$ cat config.mk
export PLATFORM = asap7
export DESIGN_NAME = writeback_unit
export DESIGN_NICKNAME = d
export VERILOG_FILES = /design/src/rtl/writeback_unit.sv
export SDC_FILE = /design/constraint.sdc
export NUM_CORES = 1
export LEC_CHECK = 0
export BUFFER_PORTS_ARGS = -buffer_cell BUFx2_ASAP7_75t_R
export CAP_MARGIN = 30
export CORE_AREA = 1 1 21 21.2
export CORNER = BC
export CTS_CLUSTER_DIAMETER = 8
export DETAILED_ROUTE_END_ITERATION = 12
export DIE_AREA = 0 0 22 22.2
export GPL_ROUTABILITY_DRIVEN = 0
export PLACE_DENSITY = 0.71
export SLEW_MARGIN = 20
export SYNTH_ARGS = -nofsm -noshare
export SYNTH_HDL_FRONTEND = slang
export SYNTH_SLANG_ARGS = --single-unit
$ cat constraint.sdc
# times in ps, capacitances in fF
create_clock -name I_CLOCK -period 300 [get_ports I_CLOCK]
set_input_delay 30 -clock I_CLOCK [delete_from_list [all_inputs] [get_ports I_CLOCK]]
set_output_delay 30 -clock I_CLOCK [all_outputs]
set_load 2 [all_outputs]
$ cat src/rtl/writeback_unit.sv
// Writeback stage: buffers MEM results, serialises vector results into four
// component writes, and drives RF/VRF/CC/PC strobes. Option: WB_RETIRE_CNT_EN.
module writeback_unit #(
  parameter int REG_WIDTH     = 16,
  parameter int VREG_WIDTH    = 64,
  parameter int VREG_ID_WIDTH = 6,
  parameter int PC_WIDTH      = 16,
  parameter int FIFO_DEPTH    = 2
) (
  input  logic                     I_CLOCK,
  input  logic                     I_RESET,
  input  logic                     I_MW_Valid,
  output logic                     O_MW_Ready,
  input  logic                     I_MW_RegWrite,
  input  logic                     I_MW_VRegWrite,
  input  logic                     I_MW_CCWrite,
  input  logic [3:0]               I_MW_DestRegIdx,
  input  logic [VREG_ID_WIDTH-1:0] I_MW_DestVRegIdx,
  input  logic [REG_WIDTH-1:0]     I_MW_Data,
  input  logic [VREG_WIDTH-1:0]    I_MW_VecData,
  input  logic                     I_MW_PCWrite,
  input  logic [PC_WIDTH-1:0]      I_MW_TargetPC,
  output logic                     O_RegWEn,
  output logic [3:0]               O_WriteBackRegIdx,
  output logic [REG_WIDTH-1:0]     O_WriteBackData,
  output logic                     O_CCWEn,
  output logic [2:0]               O_CCValue,
  output logic                     O_VRegWEn,
  output logic [VREG_ID_WIDTH-1:0] O_WriteBackVRegIdx,
  output logic [1:0]               O_VecCompIdx,
  output logic [PC_WIDTH-1:0]      O_WriteBackPC,
`ifdef WB_RETIRE_CNT_EN
  output logic [31:0]              O_RetireCount,
`endif
  output logic                     O_WriteBackPCEn,
  output logic                     O_Busy
);

  localparam int PW = (FIFO_DEPTH > 1) ? $clog2(FIFO_DEPTH) : 1;
  localparam int CW = $clog2(FIFO_DEPTH) + 1;
  localparam logic [CW-1:0] DEPTH_C = CW'(FIFO_DEPTH);

  typedef struct packed {
    logic                     regw;
    logic                     vregw;
    logic                     ccw;
    logic                     pcw;
    logic [3:0]               idx;
    logic [VREG_ID_WIDTH-1:0] vidx;
    logic [REG_WIDTH-1:0]     data;
    logic [VREG_WIDTH-1:0]    vec;
    logic [PC_WIDTH-1:0]      pc;
  } ent_t;

  typedef enum logic {S_IDLE, S_VEC} state_t;

  ent_t                     r_mem [FIFO_DEPTH];
  logic [PW-1:0]            r_wp;
  logic [PW-1:0]            r_rp;
  logic [CW-1:0]            r_count;
  logic                     r_ready;
  logic                     r_busy;
  state_t                   r_state;
  logic [1:0]               r_cnt;
  logic [VREG_WIDTH-1:0]    r_vec;
  logic [VREG_ID_WIDTH-1:0] r_vidx;

  logic                     r_regwen;
  logic [3:0]               r_wbidx;
  logic [REG_WIDTH-1:0]     r_wbdata;
  logic                     r_ccwen;
  logic [2:0]               r_cc;
  logic                     r_vregwen;
  logic [VREG_ID_WIDTH-1:0] r_wbvidx;
  logic [1:0]               r_vcomp;
  logic [PC_WIDTH-1:0]      r_pc;
  logic                     r_pcen;
`ifdef WB_RETIRE_CNT_EN
  logic [31:0]              r_retire;
`endif

  ent_t                     w_head;
  ent_t                     w_in;
  logic                     w_take;
  logic                     w_push;
  logic [CW-1:0]            w_count_nxt;
  state_t                   w_state_nxt;
  logic [REG_WIDTH-1:0]     w_comp;
  logic [2:0]               w_cc;

  // Head decode, handshake and next-state selection
  always_comb begin
    w_in.regw   = I_MW_RegWrite;
    w_in.vregw  = I_MW_VRegWrite;
    w_in.ccw    = I_MW_CCWrite;
    w_in.pcw    = I_MW_PCWrite;
    w_in.idx    = I_MW_DestRegIdx;
    w_in.vidx   = I_MW_DestVRegIdx;
    w_in.data   = I_MW_Data;
    w_in.vec    = I_MW_VecData;
    w_in.pc     = I_MW_TargetPC;
    w_head      = r_mem[r_rp];
    w_push      = I_MW_Valid && r_ready;
    // the head may be taken when idle or while component 3 is on the output
    w_take      = (r_count != '0) &&
                  ((r_state == S_IDLE) || (r_cnt == 2'd0));
    w_count_nxt = r_count + CW'(w_push) - CW'(w_take);
    w_comp      = r_vec[int'(r_cnt)*REG_WIDTH +: REG_WIDTH];
    if (w_head.data[REG_WIDTH-1])
      w_cc = 3'b100;
    else if (w_head.data == '0)
      w_cc = 3'b010;
    else
      w_cc = 3'b001;
    w_state_nxt = S_IDLE;
    if ((r_state == S_VEC) && (r_cnt != 2'd0))
      w_state_nxt = S_VEC;
    else if (w_take && w_head.vregw)
      w_state_nxt = S_VEC;
  end

  // Result buffer storage
  always_ff @(posedge I_CLOCK) begin
    if (w_push)
      r_mem[r_wp] <= w_in;
  end

  // Pointers, FSM and registered beat outputs
  always_ff @(posedge I_CLOCK) begin
    if (I_RESET) begin
      r_wp      <= '0;
      r_rp      <= '0;
      r_count   <= '0;
      r_ready   <= 1'b0;
      r_busy    <= 1'b0;
      r_state   <= S_IDLE;
      r_cnt     <= 2'd0;
      r_vec     <= '0;
      r_vidx    <= '0;
      r_regwen  <= 1'b0;
      r_wbidx   <= '0;
      r_wbdata  <= '0;
      r_ccwen   <= 1'b0;
      r_cc      <= 3'b000;
      r_vregwen <= 1'b0;
      r_wbvidx  <= '0;
      r_vcomp   <= 2'd0;
      r_pc      <= '0;
      r_pcen    <= 1'b0;
`ifdef WB_RETIRE_CNT_EN
      r_retire  <= '0;
`endif
    end else begin
      r_count   <= w_count_nxt;
      r_ready   <= w_count_nxt < DEPTH_C;
      r_busy    <= (w_count_nxt != '0) || (w_state_nxt == S_VEC);
      r_state   <= w_state_nxt;
      if (w_push)
        r_wp <= r_wp + PW'(1);
      if (w_take)
        r_rp <= r_rp + PW'(1);
      r_regwen  <= 1'b0;
      r_wbidx   <= '0;
      r_wbdata  <= '0;
      r_ccwen   <= 1'b0;
      r_cc      <= 3'b000;
      r_vregwen <= 1'b0;
      r_wbvidx  <= '0;
      r_vcomp   <= 2'd0;
      r_pc      <= '0;
      r_pcen    <= 1'b0;
      if ((r_state == S_VEC) && (r_cnt != 2'd0)) begin
        r_vregwen <= 1'b1;
        r_wbvidx  <= r_vidx;
        r_vcomp   <= r_cnt;
        r_wbdata  <= w_comp;
        r_cnt     <= r_cnt + 2'd1;
`ifdef WB_RETIRE_CNT_EN
        if (r_cnt == 2'd3)
          r_retire <= r_retire + 32'd1;
`endif
      end else if (w_take && w_head.vregw) begin
        r_vregwen <= 1'b1;
        r_wbvidx  <= w_head.vidx;
        r_vcomp   <= 2'd0;
        r_wbdata  <= w_head.vec[0 +: REG_WIDTH];
        r_vec     <= w_head.vec;
        r_vidx    <= w_head.vidx;
        r_cnt     <= 2'd1;
      end else if (w_take) begin
        r_regwen  <= w_head.regw;
        r_wbidx   <= w_head.idx;
        r_wbdata  <= w_head.data;
        r_ccwen   <= w_head.ccw;
        r_cc      <= w_cc;
        r_pcen    <= w_head.pcw;
        r_pc      <= w_head.pc;
        r_cnt     <= 2'd0;
`ifdef WB_RETIRE_CNT_EN
        r_retire  <= r_retire + 32'd1;
`endif
      end else begin
        r_cnt     <= 2'd0;
      end
    end
  end

  assign O_MW_Ready         = r_ready;
  assign O_Busy             = r_busy;
  assign O_RegWEn           = r_regwen;
  assign O_WriteBackRegIdx  = r_wbidx;
  assign O_WriteBackData    = r_wbdata;
  assign O_CCWEn            = r_ccwen;
  assign O_CCValue          = r_cc;
  assign O_VRegWEn          = r_vregwen;
  assign O_WriteBackVRegIdx = r_wbvidx;
  assign O_VecCompIdx       = r_vcomp;
  assign O_WriteBackPC      = r_pc;
  assign O_WriteBackPCEn    = r_pcen;
`ifdef WB_RETIRE_CNT_EN
  assign O_RetireCount      = r_retire;
`endif

endmodule

==> metrics.txt, run 1 <==
Area Growth Syn to Fin=25.9%; Overflow after GRT=0; Sum Neg Setup Slack=0 ps; htree depth=2; Most used DFF post-synth=DFFHQNx1; CTS Buffer Depth=3; status=complete, no violations; Non-Filler Instances=2153; first-pass iteration count of the detailed router=4; ANT cells=0; ys async rst share=0%; post-synthesis compound-gate area fraction=25.1%; maximum capacitance violations=0; PwrDens=23400 mW/mm2; total CTS buffers=39; placed wire-length estimate=2750 um; largest net degree at the start of global routing=63; core box area=398 um2; highest clock rate=3550 MHz; fin crit share=94.0%; M4 Usage GRT=2.89%; DRT iter0 DRCs=303; Seq/Total Area, Yosys=49.2%; total track usage=10.5%; relative slew slack=48.9%; Post-Syn Instances=1423; Mapped Area=198 um2; GRT M2 Usage=23.7%; first-pass GRT wire length=6650 um; Register-to-Register Path Depth=5; Slew Limit Fails=0; Worst EP arrival=339 ps; crit end category=register; Final Hold Viols=0; vias in the first global route=13400; Worst-path clk slew=13 ps; Final min period=282 ps; Vias=14400; critical path peak fanout=60; post-synth net total=1536; Adder-Cell Fraction of Synth Area=0%; Post-CTS Resized=0; M3 Track Usage GR=21.3%; DR DRC count=0; final WL=4270 um; r2r endpoint=r_vec[63]; I/O Buffers=165; Seq cells post-synth=334; post-synthesis simple-gate area fraction=18.5%; RSZ-0062 raised after global routing=no; Die H=22.2 um; Routed Antenna Nets=0; CTS root buf=BUFx4; routed len/inst=1.99 um; Worst VDD drop=6230 uV; placed instance count=1655; hold buffers post-CTS=346; Synthesis Warnings=1; reg-to-reg slack, setup=18 ps; type of origin of the critical path=register; Hold Path Origin=I_MW_VecData[45]; Top Usage Layer GRT=M2; initial core utilization=49.7%; total leakage power=152 nW; Worst EP required=357 ps; Hold WS=5.10 ps; WHS Endpoint=r_mem[0][61]; DR WL M4=356 um; share of cells above drive strength 1=46.4%; # rows=74; largest family of logic cells by synthesized area=compound AO/OA/AOI/OAI gates; Worst Skew=6.79 ps; M3 WL=2090 um; # setup viols final=0; Die X=22 um; fin nets=2088; hold path cells=5; fin util=62.6%; xor and xnor area share after synthesis=0.243%; Worst-Skew Late Latency=76 ps; critical path type=register to register; Hold WC Path Type=primary input to register; # Post-CTS Setup Buffers=0; clock sink total=334; Top Ports=166; slew at the pin closest to its max-slew limit=163 ps; vias per inst=6.67; M2 Wirelength=1660 um; Syn Area/Cell=0.139 um2; post-synthesis cell type count=31; CTS tree=done; Die Area=488 um2
-- state kept, by name (all words and copies together), names as in the netlist, 2 cells and up, named ones only --
register	flops
r_mem	220
r_vec	48
O_WriteBackData	16
O_WriteBackPC	16
O_WriteBackVRegIdx	6
r_vidx	6
O_WriteBackRegIdx	4
O_CCValue	3
O_VecCompIdx	2
r_cnt	2
r_count	2
-- cell type report --
type,count,area [um2]
clock buffers,69,9.46
well taps,148,4.32
clock inverters,2,0.146
flip-flops and latches,334,97.4
multi-input cells,880,87.0
fillers,1995,149
inverters,101,4.45
repair buffers,619,46.3
-- kinds of logic after synthesis --
family                 count (synthesis)
flip-flops                           334
XOR/XNOR                               3
buffers and inverters                209
AO/OA/AOI/OAI                        463
AND/OR/NAND/NOR                      414
-- cells in the mapped netlist (2+ instances only) --
master / number / area share (%)
BUFx6f: 2 / 0.15
NAND2x1: 50 / 2.2
BUFx4f: 2 / 0.12
AND2x4: 3 / 0.22
AND3x1: 7 / 0.31
AOI221x1: 4 / 0.41
DFFHQNx1: 334 / 49
AO22x1: 6 / 0.40
NOR2x1: 202 / 8.9
AND2x2: 76 / 3.4
AND5x1: 2 / 0.12
BUFx12f: 6 / 0.80
OR2x2: 58 / 2.6
XNOR2x2: 3 / 0.24
OR3x1: 7 / 0.31
INVx1: 101 / 2.2
AO221x1: 3 / 0.22
BUFx2: 95 / 3.5
AO32x1: 2 / 0.12
AND4x1: 7 / 0.36
OAI22x1: 13 / 0.96
OAI21x1: 8 / 0.47
OA21x2: 5 / 0.26
AO21x1: 280 / 12
AOI211x1: 48 / 4.2
AOI21x1: 4 / 0.24
OA22x2: 6 / 0.44
BUFx3: 3 / 0.13
OA211x2: 84 / 5.0
-- power breakdown --
| part | switching (mW) | internal (mW) | total (mW) |
|---|---|---|---|
| Combinational | 0.813 | 1.01 | 1.82 |
| Clock | 0.597 | 0.760 | 1.36 |
| Sequential | 0.304 | 2.35 | 2.66 |
-- per-stage QoR --
step	power, mW	worst slack (ps)	instance area [um2]
finish	5.83	18.1	249
global route	6.01	14.0	249
CTS	5.80	53.9	243
detailed placement	4.27	62.5	208
global placement	4.26	65.3	208
floorplan	4.10	107	198
-- placed cells by master, fill, tap and decap left out, types with 3 or more instances in the layout --
cell type and instances:
AOI211x1 48, BUFx2 612, INVx1 100, OA211x2 84
INVx3 3, OA22x2 6, NOR2x1 202, AOI21x1 4
BUFx3 14, BUFx6f 13, AND3x1 5, BUFx4f 8
XNOR2x2 3, NAND2x1 50, BUFx8 35, AND2x2 76
AOI221x1 4, OR3x1 7, AO22x1 6, OAI21x1 8
DFFHQNx1 333, OR2x2 58, AND2x4 3, BUFx4 5
AO221x1 3, AO21x1 280, AND4x1 7, OA21x2 5
OAI22x1 13
-- how the worst max path moves through the flow --
| stage | to | slack, ps | cells after the start |
|---|---|---|---|
| after CTS | r_vec[26] | 54 | 5 |
| after global placement | r_vec[59] | 65 | 5 |
| after floorplan | O_CCValue[1] | 107 | 6 |
| final | r_vec[63] | 18 | 5 |
| after global routing | r_vec[30] | 14 | 5 |
| after detailed placement | r_vec[38] | 62 | 5 |
-- layer usage --
layer,share of wire (%),vias up
M7,0,-
M6,0,0
M4,8.3,151
M3,49,694
M2,39,7653
M1,-,5866
M5,3.8,0
-- worst max-delay path, cell delays in order (launching register included) --
cell      delay [ps]
DFFHQNx2          70
NAND2x1           20
OA21x2            30
AND2x4            33
OA211x2           58
AOI211x1          11
Power figures use the tool's default switching activity.
==> inputs of run 2 (changes only) <==
Settings changed: HOLD_SLACK_MARGIN set to 15.0.
==> run 2 against run 1 <==
Register-to-register slack worse by 12 ps. Die area stayed put. Largest cell class unchanged. Core utilization grew 3.5 points. Cell count up 8.9%. Sequential share of layout area down 2.1 points. Sequential power barely moved. Non-clock buffer count up 192. Wire length is 7.3% higher.
==> metrics.txt, run 2 (synthesis results as in run 1) <==
status=complete, no violations; relative slew slack=45.7% (-3.2 points); vias in the first global route=13400 (-0.030%); WHS Endpoint=r_mem[1][35]; Die X=22 um (unchanged); Hold WC Path Type=primary input to register; I/O Buffers=165 (unchanged); final WL=4590 um (+7.3%); Worst-Skew Late Latency=76 ps (about the same); first-pass GRT wire length=6650 um (about the same); Worst VDD drop=6270 uV (+0.67%); initial core utilization=49.7% (unchanged); fin crit share=97.9% (+4.0 points); Die Area=488 um2 (unchanged); Routed Antenna Nets=0 (unchanged); critical path peak fanout=60 (unchanged); maximum capacitance violations=0 (unchanged); most frequent cells in the layout=804 x BUFx2, 333 x DFFHQNx1, 280 x AO21x1; CTS tree=done; commonest non-fill, non-tap cell in the layout=BUFx2; Slew Limit Fails=0 (unchanged); number of flip-flops in the largest register=220 (unchanged); Sum Neg Setup Slack=0 ps (unchanged); htree depth=2 (unchanged); DRT iter0 DRCs=335 (+11%); Vias=15300 (+6.4%); core box area=398 um2 (unchanged); biggest regs=r_mem: 220 flops, r_vec: 48 flops; Worst EP arrival=354 ps (+14 ps); critical path's largest stage delay=70 ps (about the same); Top Ports=166 (unchanged); Top reg by flops=r_mem; Worst-path clk slew=12 ps (about the same); # Post-CTS Setup Buffers=0 (unchanged); Overflow after GRT=0 (unchanged); r2r endpoint=r_vec[55]; clock sink total=334 (unchanged); hold path cells=6 (+1); total track usage=10.5% (+0.025 points); Worst EP required=360 ps (+3 ps); Area Growth Syn to Fin=32.9%; placed wire-length estimate=2750 um (unchanged); DR DRC count=0 (unchanged); # rows=74 (unchanged); total leakage power=160 nW (+5.5%); highest clock rate=3400 MHz (-4.1%); total power=5.90 mW (+1.2%); type of origin of the critical path=register; ANT cells=0 (unchanged); Final Hold Viols=0 (unchanged); total CTS buffers=39 (unchanged); RSZ-0062 raised after global routing=no; Die H=22.2 um (unchanged); Worst path slowest cell=DFFHQNx2; first-pass iteration count of the detailed router=4 (unchanged); Register-to-Register Path Depth=5 (unchanged); share of cells above drive strength 1=51.1% (+4.7 points); vias per inst=6.52 (-2.3%); FILL cells=1940 (-2.8%); Final min period=294 ps (+11.9 ps); slew at the pin closest to its max-slew limit=174 ps (+10.4 ps); CP Cell Sequence=NAND2x1, OA21x2, AND2x4, OA211x2, AOI211x1; # setup viols final=0 (unchanged); reg-to-reg slack, setup=6 ps (-12 ps); routed len/inst=1.96 um (-1.5%); CTS root buf=BUFx4; largest net degree at the start of global routing=63 (unchanged); Hold Path Origin=I_MW_VecData[19]; fin nets=2280 (+9.2%); PwrDens=22400 mW/mm2 (-4.2%); crit end category=register; Worst Skew=6.77 ps (-0.0197 ps); critical path type=register to register; CTS Buffer Depth=3 (unchanged)
[run 2: changes by cell type in the layout (fill, tap and decap cells not counted)]
cell / delta
BUFx2: +192
[run 2: per-stage QoR]
step / cells / cell area [um2] / util (%) / setup slack (ps) / hold WS (ps)
floorplan: 1423 / 198 / - / 107 / 33.6
global placement: 1655 / 208 / 52.3 / 65.3 / 36.4
detailed placement: 1655 / 208 / 52.3 / 62.5 / 36.1
CTS: 2073 / 243 / 61.1 / 53.9 / -32.8
global route: 2345 / 263 / 66.1 / 1.29 / 14.7
finish: 2345 / 263 / 66.1 / 6.23 / 19.1
[run 2: layout make-up]
class / count / area [um2] / share of cell area, %
Sequential cell: 334 / 97.4 / 37.0
Tap cell: 148 / 4.32 / 1.64
Clock inverter: 2 / 0.146 / 0.0554
Timing Repair Buffer: 811 / 60.3 / 22.9
Clock buffer: 69 / 9.46 / 3.60
Inverter: 101 / 4.45 / 1.69
Multi-Input combinational cell: 880 / 87.0 / 33.1
[run 2: layer usage]
metal,routed length (um),vias up,track usage (%)
M7,0,-,0
M6,0,0,0
M5,151,0,3.45
M4,362,145,2.97
M3,2340,757,21.3
M2,1730,8127,23.7
M1,-,6250,-
[run 2: how the worst max path moves through the flow]
| stage | start | end | slack (ps) | cells after the start |
|---|---|---|---|---|
| floorplan | register | O_CCValue[1] | 107 | 6 |
| global placement | register | r_vec[59] | 65 | 5 |
| detailed placement | register | r_vec[38] | 62 | 5 |
| CTS | register | r_vec[26] | 54 | 5 |
| global route | register | r_vec[42] | 1 | 5 |
| finish | register | r_vec[55] | 6 | 5 |
[run 2: worst max-delay path, delay by kind of cell, from the launching register on]
kind / cells / cell delay (ps)
compound gates: 3 / 107
flops: 1 / 70
simple gates: 2 / 48
[run 2: where the power goes]
part / leakage, nW / switching (mW) / internal, mW / total (mW)
combinational: 99.9 / 0.834 / 1.05 / 1.88
sequential: 52.8 / 0.306 / 2.35 / 2.66
clock: 7.83 / 0.603 / 0.760 / 1.36
[run 2: what timing repair did]
action                    in CTS  in global routing
gates resized for setup        0                  0
hold endpoints to repair     281                204
hold buffers                 347                272
==> inputs of run 3 (changes only) <==
Settings changed: PLACE_DENSITY 0.71 to 0.81.
==> run 3 against run 2 <==
Cell count decreased by 2.0%. Hold slack got worse by 0.99 ps. Power increased by 0.45%. Critical path depth is the same. Sequential share of layout area increased by 0.42 points. Setup slack better by 47 ps. Highest routed layer unchanged. Design area decreased by 1.1%. Global-route usage grew 0.068 points. Die area is the same. Combinational power hardly changed. Flip-flop and latch count did not move.
==> metrics.txt, run 3 (synthesis results as in run 1) <==
DRT iter0 DRCs=322 (-3.9%); Hold Path Origin=I_MW_Data[3]; Die H=22.2 um (unchanged); # setup viols final=0 (unchanged); Die X=22 um (unchanged); crit end category=register; Top reg by flops=r_mem; total CTS buffers=38 (-2.6%); type of origin of the critical path=register; Sum Neg Setup Slack=0 ps (unchanged); vias in the first global route=13600 (+1.4%); # rows=74 (unchanged); largest net degree at the start of global routing=62 (-1.6%); Worst EP required=356 ps (-3 ps); CTS Buffer Depth=3 (unchanged); ANT cells=0 (unchanged); placed wire-length estimate=2800 um (+1.7%); CP startpoint=O_VRegWEn; Top cell by count, worst path=AND2x4; final WL=4790 um (+4.4%); relative slew slack=56.2% (+11 points); most frequent cells in the layout=756 x BUFx2, 333 x DFFHQNx1, 280 x AO21x1; total leakage power=159 nW (-0.99%); critical path peak fanout=60 (unchanged); clock sink total=334 (unchanged); Buf/Inv on CP=0 (unchanged); r2r startpoint=O_VRegWEn; biggest regs=r_mem: 220 flops, r_vec: 48 flops; Worst Skew=6.39 ps (-0.380 ps); DR DRC count=0 (unchanged); highest clock rate=4050 MHz (+19%); routed len/inst=2.08 um (+6.5%); dpl cell area=209 um2 (about the same); critical path's largest stage delay=50 ps (-19 ps); htree depth=2 (unchanged); Worst VDD drop=9060 uV (+44%); Die Area=488 um2 (unchanged); share of cells above drive strength 1=50.0% (-1.1 points); core box area=398 um2 (unchanged); vias per inst=6.77 (+4.0%); fin crit share=82.3% (-16 points); I/O Buffers=165 (unchanged); Worst path slowest cell=DFFHQNx1; CTS root buf=BUFx4; Vias=15600 (+1.8%); initial core utilization=49.7% (unchanged); RSZ-0062 raised after global routing=no; CP Cell Sequence=AO21x1, AND2x4, AND2x4, OA211x2, AOI211x1; Post-CTS Resized=0 (unchanged); PwrDens=22800 mW/mm2 (+1.6%); crit-path leading delay family=compound AO/OA/AOI/OAI gates; Hold WC Path Type=primary input to register; Routed Antenna Nets=0 (unchanged); critical path type=register to register; CTS tree=done; placed instance count=1654 (-0.060%); number of flip-flops in the largest register=220 (unchanged); commonest non-fill, non-tap cell in the layout=BUFx2; Final min period=247 ps (-46.7 ps); first-pass iteration count of the detailed router=4 (unchanged); # Post-CTS Setup Buffers=0 (unchanged); maximum capacitance violations=0 (unchanged); Worst-path clk slew=13 ps (about the same); Final Hold Viols=0 (unchanged); total track usage=10.6% (+0.068 points); Worst-Skew Late Latency=76 ps (about the same); Hold WS=18.1 ps (-0.991 ps); first-pass GRT wire length=6710 um (+0.89%); Slew Limit Fails=0 (unchanged); Worst EP arrival=303 ps (-50 ps); FILL cells=1692 (-13%); Non-Filler Instances=2297 (-2.0%); reg-to-reg slack, setup=53 ps (+47 ps); fin nets=2238 (-1.8%); slew at the pin closest to its max-slew limit=140 ps (-33.7 ps); Area Growth Syn to Fin=31.5%; status=complete, no violations; Top Ports=166 (unchanged); Overflow after GRT=0 (unchanged); design area=260 um2 (-1.1%)
## run 3: cell types whose count changed in the layout (fill, tap and decap cells not counted)
| cell | change |
|---|---|
| BUFx2 | -48 |
| BUFx12 | +3 |
| BUFx8 | -2 |
| BUFx24 | +1 |
| BUFx3 | -1 |
| BUFx6f | -1 |
## run 3: cell type report
| type | instances | area (um2) | share of cell area, % |
|---|---|---|---|
| inverters | 101 | 4.45 | 1.71 |
| flip-flops and latches | 334 | 97.4 | 37.5 |
| clock buffers | 62 | 9.23 | 3.55 |
| well taps | 148 | 4.32 | 1.66 |
| multi-input cells | 880 | 87.0 | 33.4 |
| repair buffers | 770 | 57.6 | 22.1 |
| clock inverters | 2 | 0.146 | 0.0561 |
## run 3: final timing paths
path / to / depth (start not counted)
hold reg to reg: O_WriteBackVRegIdx[3] / 1
setup / recovery: r_vec[26] / 5
hold / removal: r_mem[1][83] / 6
setup reg to reg: r_vec[26] / 5
## run 3: what timing repair did
action / in CTS / in global routing
endpoints found under the hold margin: 241 / 160
endpoints found under the setup margin: 0 / 0
hold buffers: 345 / 234
## run 3: worst register-to-register path, stage delays in order, from the launching register on
cell and delay (ps):
DFFHQNx1 50, AO21x1 41, AND2x4 31, AND2x4 39
OA211x2 58, AOI211x1 11
## run 3: report_power, final
part | internal, mW | leakage, nW | switching (mW) | total, mW
registers | 2.35 | 52.8 | 0.304 | 2.66
clock network | 0.763 | 7.86 | 0.599 | 1.36
logic | 1.05 | 98.2 | 0.861 | 1.91
## run 3: stage by stage
| stage | power (mW) | utilization [%] | worst slack [ps] |
|---|---|---|---|
| finish | 5.93 | 65.3 | 53.0 |
| detailed placement | 4.27 | 52.4 | 43.8 |
| CTS | 5.78 | 61.0 | 58.6 |
| floorplan | 4.10 | - | 107 |
| global route | 6.08 | 65.3 | 48.5 |
| global placement | 4.26 | 52.4 | 45.1 |
## run 3: per-layer routing
layer	wire, um	global-route usage (%)	vias to the layer above	share of wire [%]
M1	-	-	6160	-
M2	1690	23.8	8288	35
M3	2470	21.9	951	51
M4	473	2.98	162	9.9
M5	159	2.88	0	3.3
M6	0	0	0	0
M7	0	0	-	0
